==> src/rtl/distance_tracker_bcd.sv <==
// Remaining-distance tracker kept as a BCD digit chain, decremented by decade steps.
// Produces checkpoint and finish events for the HUD and game-flow controller.
module distance_tracker_bcd #(
   parameter int NUM_DIGITS       = 4,
   parameter int START_DIST       = 1000,
   parameter int CHECKPOINT_DIGIT = 2
) (
   input  logic                    clk,
   input  logic                    resetN,
   input  logic                    load_en,
   input  logic                    start,
   input  logic                    pause,
   input  logic                    restart,
   input  logic                    step_pulse,
   input  logic                    player_move,
   input  logic [1:0]              speed_sel,
   output logic [4*NUM_DIGITS-1:0] digits,
   output logic [1:0]              state,
   output logic                    dist_end,
   output logic                    checkpoint,
   output logic                    finish_pulse
);

   localparam int W = 4 * NUM_DIGITS;

   typedef enum logic [1:0] {
      IDLE     = 2'd0,
      RUN      = 2'd1,
      PAUSED   = 2'd2,
      FINISHED = 2'd3
   } state_t;

   function automatic logic [W-1:0] to_bcd(input int value);
      logic [W-1:0] r;
      int           rem;
      r   = '0;
      rem = value;
      for (int i = 0; i < NUM_DIGITS; i++) begin
         r[4*i +: 4] = 4'(rem % 10);
         rem         = rem / 10;
      end
      return r;
   endfunction

   localparam logic [W-1:0] START_BCD = to_bcd(START_DIST);

   state_t       state_q, state_d;
   logic [W-1:0] digits_d;
   logic         dist_end_d, checkpoint_d, finish_d;

   logic [W-1:0] stepped;
   logic         step_valid, upper_zero, cp_hit, borrow, step_go;
   int           dec;

   // Candidate result of a step: saturate to zero when the value is below the
   // step size, otherwise ripple a BCD borrow upward from the selected decade.
   always_comb begin
      dec        = int'(speed_sel) - 1;
      step_valid = (speed_sel != 2'd0) && (dec < NUM_DIGITS);
      upper_zero = 1'b1;
      borrow     = 1'b1;
      stepped    = digits;
      for (int i = 0; i < NUM_DIGITS; i++) begin
         if (i >= dec) begin
            if (digits[4*i +: 4] != 4'd0) upper_zero = 1'b0;
            if (borrow) begin
               if (digits[4*i +: 4] == 4'd0) begin
                  stepped[4*i +: 4] = 4'd9;
               end else begin
                  stepped[4*i +: 4] = digits[4*i +: 4] - 4'd1;
                  borrow            = 1'b0;
               end
            end
         end
      end
      if (upper_zero) stepped = '0;
      cp_hit = 1'b0;
      for (int i = 0; i < NUM_DIGITS; i++) begin
         if (i >= CHECKPOINT_DIGIT && stepped[4*i +: 4] != digits[4*i +: 4]) cp_hit = 1'b1;
      end
   end

   assign step_go = (state_q == RUN) && step_pulse && player_move && step_valid && !pause;

   always_comb begin
      state_d      = state_q;
      digits_d     = digits;
      dist_end_d   = dist_end;
      checkpoint_d = 1'b0;
      finish_d     = 1'b0;
      if (load_en) begin
         state_d    = IDLE;
         digits_d   = START_BCD;
         dist_end_d = 1'b0;
      end else begin
         case (state_q)
            IDLE:     if (start) state_d = RUN;
            RUN: begin
               if (pause) begin
                  state_d = PAUSED;
               end else if (step_go) begin
                  digits_d     = stepped;
                  checkpoint_d = cp_hit;
                  if (stepped == '0) begin
                     state_d    = FINISHED;
                     dist_end_d = 1'b1;
                     finish_d   = 1'b1;
                  end
               end
            end
            PAUSED:   if (!pause) state_d = RUN;
            FINISHED: begin
               if (restart) begin
                  state_d    = IDLE;
                  digits_d   = START_BCD;
                  dist_end_d = 1'b0;
               end
            end
            default:  state_d = IDLE;
         endcase
      end
   end

   always_ff @(posedge clk or negedge resetN) begin
      if (!resetN) begin
         state_q      <= IDLE;
         digits       <= START_BCD;
         dist_end     <= 1'b0;
         checkpoint   <= 1'b0;
         finish_pulse <= 1'b0;
      end else begin
         state_q      <= state_d;
         digits       <= digits_d;
         dist_end     <= dist_end_d;
         checkpoint   <= checkpoint_d;
         finish_pulse <= finish_d;
      end
   end

   assign state = state_q;

endmodule

==> config.mk <==
export PLATFORM = asap7
export DESIGN_NAME = distance_tracker_bcd
export DESIGN_NICKNAME = d
export VERILOG_FILES = /design/src/rtl/distance_tracker_bcd.sv
export SDC_FILE = /design/constraint.sdc
export NUM_CORES = 1
export LEC_CHECK = 0
export BUFFER_PORTS_ARGS = -buffer_cell BUFx2_ASAP7_75t_R
export CORE_UTILIZATION = 35
export CORNER = TC
export CTS_CLUSTER_DIAMETER = 20
export DETAILED_ROUTE_END_ITERATION = 8
export PLACE_DENSITY_LB_ADDON = 0.1
export SLEW_MARGIN = 15
export SYNTH_ARGS = -nofsm -noshare
export SYNTH_HDL_FRONTEND = slang
export SYNTH_SLANG_ARGS = --single-unit
==> constraint.sdc <==
# times in ps, capacitances in fF
create_clock -name clk -period 770 [get_ports clk]
set_input_delay 115.5 -clock clk [delete_from_list [all_inputs] [get_ports clk]]
set_output_delay 115.5 -clock clk [all_outputs]
set_load 2 [all_outputs]
==> flow_metrics.py, run 1 <==
metrics = {
    "synthesis": {
        "ys_warn_count": 1,
        "synth_top_area_frac": 0.338,
        "synth.most_common_cell": "INVx1",
        "netlist_area_sq_um": 23.5,
        "yosysTopAreaCell": "DFFASRHQNx1",
        "ys_seq_elements": 21,
        "yosysSeqAreaShare": 0.338,
        "synth_cells": 180,
        "ys_top_cells_by_area": "DFFASRHQNx1, AO21x1, INVx1, NAND2x1, AND2x2",
        "synthArstFlopShare": 1.00,
        "synth_flop_cell": "DFFASRHQNx1",
        "synth_common_cells": "INVx1, DFFASRHQNx1, AO21x1",
        "syn_avg_cell_area_sq_um": 0.131,
        "post_synth_num_cell_types": 34,
    },
    "finish": {
        "num-fill-cells": 375,
        "n_antenna_cell": 0,
        "layout-drive-gt1-share": 0.342,
        "final_cells": 288,
        "nets": 239,
        "syn2layout_area_growth_pct": 19.4,
    },
    "global_route": {
        "grt_max_degree": 22,
        "grt_util_all_layers": 0.0632,
        "grt_pass1_vias": 1744,
        "grt_pass1_wl_um": 828,
        "overflow": 0,
    },
    "worst_setup_path": {
        "arrival_ps": 378,
        "cpMostUsedCell": "OA21x2",
        "slowest_stage": "DFFASRHQNx1",
        "path_max_fanout": 7,
        "cp_slowest_stage_delay_ps": 81,
        "crit_family": "simple AND/OR/NAND/NOR gates",
        "required_ps": 804,
        "path_buf_inv": 0,
        "startpoint_type": "register",
        "critPathKind": "register to register",
        "crit_chain": "AND4x2 > OA21x2 > OA21x2 > AO31x2 > AND5x2 > AND3x4 > AO211x2",
        "cp-end-kind": "register",
    },
    "sta": {
        "rsz0062_at_grt": "false",
        "max_slew.worst_pin.slew_ps": 99.3,
        "finalWorstSetupSlack_ps": 426,
        "slew-limit-headroom": 0.690,
        "slew_viol_final": 0,
        "fin_hold_ws_ps": 61.5,
        "skew_ps": 3.96,
        "period_needed_ps": 344,
        "finalSetupViolations": 0,
        "max_freq_mhz": 2910,
        "fin_crit_sh": 0.447,
        "finalHoldViolCount": 0,
        "tns_ps": 0,
    },
    "clock_network": {
        "cts-buffers-inserted": 3,
        "h-tree-depth": 1,
        "clock_latency_ps": 48,
        "holdBufCountCts": 0,
        "clockBufferDepth": 2,
        "cts-resized-gates": 0,
        "cts_root_buf": "BUFx2",
        "cts_setup_buffers": 0,
        "cts_num_sinks": 21,
        "cts_tree": "done",
        "cts.clk_slew.worst_paths_ps": 38,
    },
    "floorplanning": {
        "placeableCoreArea_sq_um": 66.0,
        "die_area_sq_um": 104,
        "die-height_um": 10.2,
        "num_io_pins": 31,
        "num_rows": 30,
        "start_util": 0.357,
        "die_x_um": 10.2,
    },
    "drt": {
        "route.antenna.remaining_nets": 0,
        "num_vias": 1876,
        "drc_errors": 0,
        "drt-wirelength-per-cell_um": 1.78,
        "avgViaCountPerCell": 6.51,
        "drt-pass1-iter-count": 4,
        "wl_um": 512,
        "first_iter_violations": 29,
    },
    "place": {
        "place_ws_ps": 394,
        "place_inst": 284,
        "routabilityCongestion": 0.550,
        "dp_hpwl_um": 390,
        "portBuffers": 30,
    },
    "outcome": {
        "status": "finished clean",
    },
    "pwr": {
        "ir_drop_uv": 875,
        "powerDensity_nw_per_um2": 2910,
        "p_leak_uw": 0.0212,
    },
    "worst_hold_path": {
        "hp-class": "register to register",
    },
    "run": {
        "drv_cap": 0,
    },
}
layer usage:
layer | global-route usage | vias up | routed length (um) | part of all wire
M7 | 0 | - | 0 | 0
M1 | - | 717 | - | -
M2 | 0.149 | 1027 | 203 | 0.40
M4 | 0.0188 | 26 | 45 | 0.088
M3 | 0.124 | 106 | 244 | 0.48
M5 | 0.0167 | 0 | 18 | 0.035
M6 | 0 | 0 | 0 | 0
sequential cells by signal (all words and copies together), names as in the netlist:
register,cells
checkpoint,1
dist_end,1
state,2
finish_pulse,1
digits,16
report_power, final:
group          leakage (uW)  internal (uW)  switching [uW]
Clock              0.000273           5.32            10.5
Sequential          0.00308           22.8            3.93
Combinational        0.0178           18.6            20.6
Total                0.0212           46.7            35.0
final cells by class:
type | instances | area (sq um) | area share
repair buffers | 30 | 2.19 | 0.0778
well taps | 60 | 1.75 | 0.0622
multi-input cells | 123 | 13.7 | 0.488
clock buffers | 4 | 0.292 | 0.0104
flip-flops and latches | 21 | 7.96 | 0.283
inverters | 29 | 1.30 | 0.0461
tie cells | 21 | 0.919 | 0.0327
path summary, 6_finish.rpt:
path                                  from         end  slack (ps)  cells after the start
worst min register to register  digits[15]  digits[15]          62                      1
min in group asynchronous           resetN   digits[9]          73                      1
worst max register to register   digits[1]    state[0]         426                      7
max in group asynchronous           resetN  digits[12]         644                      1
worst min-delay path            digits[15]  digits[15]          62                      1
worst max-delay path             digits[1]    state[0]         426                      7
cells in the final DEF (no fill, tap or decap), drive strengths merged, types with 2 or more instances in the layout:
cell,synthesis,layout
AO22,5,5
AOI21,4,4
BUF,6,34
OA211,6,6
AND4,6,6
AO21,16,16
OR2,4,4
XNOR2,4,4
AND3,8,8
AND5,3,3
OR3,5,5
AND2,10,10
OAI22,3,3
OA21,8,8
AO221,2,2
TIEHI,1,21
INV,29,29
NAND2,12,12
NOR2,6,6
AO32,5,5
AO31,3,3
AO211,2,2
OA22,2,2
OR4,4,4
DFFASRHQN,21,21
OAI21,3,3
cell families after synthesis:
family          after synthesis  synth area share
buf+inv                      35            0.0774
xor+xnor                      4            0.0272
flops                        21             0.338
other cells                   1           0.00186
compound gates               60             0.310
simple gates                 59             0.245
worst reg2reg max path, stage by stage (launching register included):
cell         delay, ps
DFFASRHQNx1         81
AND4x2              50
OA21x2              37
OA21x2              36
AO31x2              28
AND5x2              46
AND3x4              31
AO211x2             21
through the flow:
stage / power (uW) / utilization / area [sq um]
3_3_place_gp: 67.0 / 0.421 / 27.8
5_1_grt: 85.1 / 0.426 / 28.1
3_5_place_dp: 66.8 / 0.421 / 27.8
4_1_cts: 82.1 / 0.426 / 28.1
2_1_floorplan: 59.7 / - / 24.4
6_report: 81.7 / 0.426 / 28.1
Power figures use the tool's default switching activity.
==> run 2, diff against run 1 <==
==> constraint.sdc (replaced) <==
# times in ps, capacitances in fF
create_clock -name clk -period 290 [get_ports clk]
set_input_delay 43.5 -clock clk [delete_from_list [all_inputs] [get_ports clk]]
set_output_delay 43.5 -clock clk [all_outputs]
set_load 2 [all_outputs]
==> run 2 against run 1 <==
Against the previous run: the flow now finishes with violations (negative setup slack); final cell count is 13% higher; via count is 7.8% higher; combinational power grew to 3.4 times the previous value; clock power grew to 3.4 times the previous value; first-iteration DRC count grew to 2.6 times the previous value; total power grew to 3.1 times the previous value; worst hold slack worse by 48 ps; maximum frequency is 13% higher; routed wire length is 6.4% higher; non-clock buffer count is 38 higher; global-route usage is 0.40 points higher.
==> flow_metrics.py, run 2 (synthesis gave the netlist of run 1 again) <==
metrics = {
    "sta": {
        "finalSetupViolations": 3,
        "max_slew.worst_pin.slew_ps": 96.9,
        "finalWorstSetupSlack_ps": -14.8,
        "fin_crit_sh": 1.05,
        "rsz0062_at_grt": "true",
        "slew-limit-headroom": 0.697,
        "skew_ps": 4.77,
        "period_needed_ps": 305,
        "max_freq_mhz": 3280,
        "finalHoldViolCount": 0,
        "slew_viol_final": 0,
    },
    "outcome": {
        "failed_checks": "negative setup slack",
        "status": "complete, but fails checks",
    },
    "floorplanning": {
        "placeableCoreArea_sq_um": 66.0,
        "die_x_um": 10.2,
        "die_area_sq_um": 104,
        "die-height_um": 10.2,
        "num_io_pins": 31,
        "start_util": 0.357,
        "num_rows": 30,
    },
    "finish": {
        "syn2layout_area_growth_pct": 34.5,
        "final_util": 0.480,
        "top_register": "digits",
        "final_area_sq_um": 31.7,
        "final_cell_mix": "BUFx3, BUFx2, INVx1",
        "largest_reg_flops": 16,
        "layout-drive-gt1-share": 0.440,
        "nets": 277,
        "layout_commonest_cell": "BUFx3",
        "final_cells": 326,
        "n_antenna_cell": 0,
    },
    "drt": {
        "drt-pass1-iter-count": 2,
        "wl_um": 545,
        "drt-wirelength-per-cell_um": 1.67,
        "num_vias": 2023,
        "drc_errors": 0,
        "first_iter_violations": 74,
        "route.antenna.remaining_nets": 0,
        "avgViaCountPerCell": 6.21,
    },
    "clock_network": {
        "cts-buffers-inserted": 3,
        "cts_num_sinks": 21,
        "clock_latency_ps": 50,
        "cts_tree": "done",
        "cts_root_buf": "BUFx2",
        "cts.clk_slew.worst_paths_ps": 41,
        "clockBufferDepth": 2,
        "h-tree-depth": 1,
    },
    "worst_setup_path": {
        "startpoint_type": "register",
        "required_ps": 329,
        "cp-end-kind": "register",
        "arrival_ps": 344,
        "critPathKind": "register to register",
        "path_max_fanout": 4,
    },
    "global_route": {
        "grt_util_all_layers": 0.0671,
        "grt_pass1_vias": 1965,
        "grt_max_degree": 22,
        "overflow": 0,
        "grt_pass1_wl_um": 880,
    },
    "run": {
        "drv_cap": 0,
    },
    "worst_hold_path": {
        "hp-class": "input port to asynchronous set/reset pin",
    },
    "place": {
        "dp_hpwl_um": 429,
        "place_inst": 319,
        "routabilityCongestion": 0.527,
        "placed_area_sq_um": 31.0,
        "portBuffers": 30,
    },
    "pwr": {
        "ir_drop_uv": 2280,
        "p_leak_uw": 0.0285,
        "powerDensity_nw_per_um2": 7920,
    },
}
-- run 2: cell types whose count changed in the layout (fill, tap and decap cells not counted) --
cell / before / now
BUFx6f: 0 / 1
NOR2x1: 6 / 5
BUFx3: 0 / 36
NOR2x2: 0 / 1
BUFx10: 0 / 1
-- run 2: what timing repair did --
| action | 4_1_cts | 5_1_grt |
|---|---|---|
| setup buffers | 2 | 0 |
| pin swaps | 4 | 0 |
| resized for setup | 0 | 1 |
| endpoints found under the hold margin | 10 | 0 |
| setup endpoints to repair | 2 | 6 |
| hold buffers | 1 | 0 |
-- run 2: path summary, 6_finish.rpt --
check | start | to | slack (ps) | cells after the start
worst max-delay path | digits[14] | state[0] | -15 | 7
worst min-delay path | resetN | digits[15] | 13 | 2
worst max register to register | digits[14] | state[0] | -15 | 7
worst min register to register | digits[15] | digits[15] | 71 | 2
max in group asynchronous | resetN | digits[12] | 226 | 2
min in group clk | pause | state[1] | 25 | 3
-- run 2: metrics by stage --
| stage | setup slack (ps) | hold slack, ps | power [uW] | setup TNS, ps |
|---|---|---|---|---|
| 5_1_grt | -22.6 | 14.9 | 260 | -52.6 |
| 6_report | -14.8 | 13.1 | 251 | -25.1 |
| 4_1_cts | -15.0 | 13.9 | 252 | -25.9 |
| 3_3_place_gp | -10.6 | 61.4 | 198 | -18.9 |
| 2_1_floorplan | -26.1 | 16.8 | 159 | -64.8 |
| 3_5_place_dp | -13.6 | 61.1 | 198 | -24.1 |
-- run 2: metal layers --
metal  track usage  wire length (um)  vias up
M7               0                 0        -
M6               0                 0        0
M5          0.0150                11        0
M4          0.0176                34       15
M3           0.142               270       91
M2           0.150               227     1124
M1               -                 -      793
-- run 2: layout make-up --
cell class | count | area (sq um)
Tap cell | 60 | 1.75
Fill cell | 406 | 34.4
Multi-Input combinational cell | 123 | 13.8
Sequential cell | 21 | 7.96
Inverter | 29 | 1.30
Tie cell | 21 | 0.919
Clock buffer | 4 | 0.423
Timing Repair Buffer | 68 | 5.55
-- run 2: where the power goes --
| group | leakage (uW) | internal (uW) | switching (uW) |
|---|---|---|---|
| registers | 0.00308 | 60.4 | 4.18 |
| logic | 0.0249 | 66.4 | 65.6 |
| clock network | 0.000512 | 25.2 | 29.2 |
| total | 0.0285 | 152 | 99.0 |
-- run 2: worst max-delay path: stages (launching register included) --
cell	delay (ps)
DFFASRHQNx1	76
AND4x1	42
AND3x1	29
OA21x2	25
AO31x2	25
AND5x2	46
AND3x4	30
AO211x2	22
==> run 3, diff against run 2 <==
==> constraint.sdc (replaced) <==
# times in ps, capacitances in fF
create_clock -name clk -period 342 [get_ports clk]
set_input_delay 51.3 -clock clk [delete_from_list [all_inputs] [get_ports clk]]
set_output_delay 51.3 -clock clk [all_outputs]
set_load 2 [all_outputs]
==> run 3 against run 2 <==
Against the previous run: the flow now finishes without violations; clock power fell by 35%; core utilization fell by 3.5 points; final area fell by 7.4%; register-to-register slack improved by 25 ps; total power fell by 25%; highest routed layer unchanged; largest power group unchanged; flip-flop and latch count did not move; via count fell by 7.3%; non-clock buffer count fell by 24; sequential power fell by 13%; combinational power fell by 27%.
==> flow_metrics.py, run 3 (synthesis gave the netlist of run 1 again) <==
metrics = {
    "floorplanning": {
        "die-height_um": 10.2,
        "placeableCoreArea_sq_um": 66.0,
        "num_io_pins": 31,
        "start_util": 0.357,
        "die_x_um": 10.2,
        "die_area_sq_um": 104,
        "num_rows": 30,
    },
    "worst_hold_path": {
        "hp-class": "input port to asynchronous set/reset pin",
    },
    "worst_setup_path": {
        "path_buf_inv": 0,
        "cp-end-kind": "register",
        "path_max_fanout": 7,
        "slowest_stage": "DFFASRHQNx1",
        "cpMostUsedCell": "OA21x2",
        "crit_family": "simple AND/OR/NAND/NOR gates",
        "regToRegSetupSlack_ps": 10,
        "crit_chain": "AND4x2 > OA21x2 > OA21x2 > AO31x2 > AND5x2 > AND3x4 > AO211x2",
        "arrival_ps": 365,
        "startpoint_type": "register",
        "cp_slowest_stage_delay_ps": 75,
        "required_ps": 375,
        "critPathKind": "register to register",
    },
    "sta": {
        "finalSetupViolations": 0,
        "finalHoldViolCount": 0,
        "max_slew.worst_pin.slew_ps": 96.2,
        "skew_ps": 4.65,
        "period_needed_ps": 332,
        "finalWorstSetupSlack_ps": 10.2,
        "max_freq_mhz": 3010,
        "slew_viol_final": 0,
        "fin_crit_sh": 0.970,
        "rsz0062_at_grt": "false",
        "tns_ps": 0,
        "slew-limit-headroom": 0.699,
    },
    "place": {
        "routabilityCongestion": 0.540,
        "portBuffers": 30,
        "dp_hpwl_um": 410,
        "place_ws_ps": 19.3,
        "place_inst": 298,
    },
    "pwr": {
        "powerDensity_nw_per_um2": 6420,
        "ir_drop_uv": 1400,
        "power_uw": 188,
        "p_leak_uw": 0.0239,
    },
    "finish": {
        "largest_reg_flops": 16,
        "nets": 253,
        "final_cells": 302,
        "top_register": "digits",
        "final_cell_mix": "BUFx2, INVx1, DFFASRHQNx1, TIEHIx1, AO21x1",
        "final_util": 0.444,
        "syn2layout_area_growth_pct": 24.6,
        "n_antenna_cell": 0,
        "layout-drive-gt1-share": 0.380,
        "layout_commonest_cell": "BUFx2",
    },
    "drt": {
        "avgViaCountPerCell": 6.21,
        "route.antenna.remaining_nets": 0,
        "drt-wirelength-per-cell_um": 1.69,
        "first_iter_violations": 17,
        "drt-pass1-iter-count": 3,
        "num_vias": 1876,
        "wl_um": 511,
        "drc_errors": 0,
    },
    "global_route": {
        "grt_max_degree": 22,
        "grt_pass1_vias": 1879,
        "grt_pass1_wl_um": 852,
        "overflow": 0,
        "grt_util_all_layers": 0.0642,
    },
    "clock_network": {
        "cts.clk_slew.worst_paths_ps": 39,
        "h-tree-depth": 1,
        "cts-buffers-inserted": 3,
        "cts_num_sinks": 21,
        "clockBufferDepth": 2,
        "cts_root_buf": "BUFx2",
        "clock_latency_ps": 49,
        "cts_tree": "done",
        "cts-resized-gates": 0,
        "cts_setup_buffers": 0,
        "holdBufCountCts": 0,
    },
    "outcome": {
        "status": "finished clean",
    },
    "run": {
        "drv_cap": 0,
    },
}
-- run 3: layout make-up --
class | instances | area (sq um)
Fill cell | 393 | 36.7
Multi-Input combinational cell | 123 | 13.7
Sequential cell | 21 | 7.96
Timing Repair Buffer | 44 | 3.41
Tap cell | 60 | 1.75
Inverter | 29 | 1.30
Tie cell | 21 | 0.919
Clock buffer | 4 | 0.292
-- run 3: worst reg2reg max path, stage by stage (launching register included) --
cell and delay [ps]:
DFFASRHQNx1 75, AND4x2 47, OA21x2 36, OA21x2 34, AO31x2 28, AND5x2 45
AND3x4 30, AO211x2 21
-- run 3: report_power, final --
group | internal [uW] | switching (uW) | total (uW)
clock network | 12.0 | 23.3 | 35.3
registers | 51.2 | 4.96 | 56.2
logic | 45.8 | 51.1 | 96.9
total | 109 | 79.4 | 188
-- run 3: final timing paths --
| check | startpoint | to | cells after the start |
|---|---|---|---|
| max | digits[3] | state[0] | 7 |
| min | resetN | digits[10] | 1 |
| max reg2reg | digits[3] | state[0] | 7 |
| min reg2reg | digits[4] | digits[4] | 1 |
| max in group asynchronous | resetN | digits[12] | 1 |
| min in group clk | load_en | digits[15] | 3 |
-- run 3: through the flow --
stage | area (sq um) | hold slack (ps)
after detailed placement | 29.1 | 67.5
after CTS | 29.3 | 8.27
after global placement | 29.1 | 66.9
after floorplan | 24.4 | 24.6
final | 29.3 | 7.99
after global routing | 29.3 | 8.42
-- run 3: metal layers --
metal	track usage	up-vias	wire, um
M1	-	745	-
M2	0.143	1032	210
M3	0.133	75	250
M4	0.0164	24	34
M5	0.0192	0	16
M6	0	0	0
M7	0	-	0
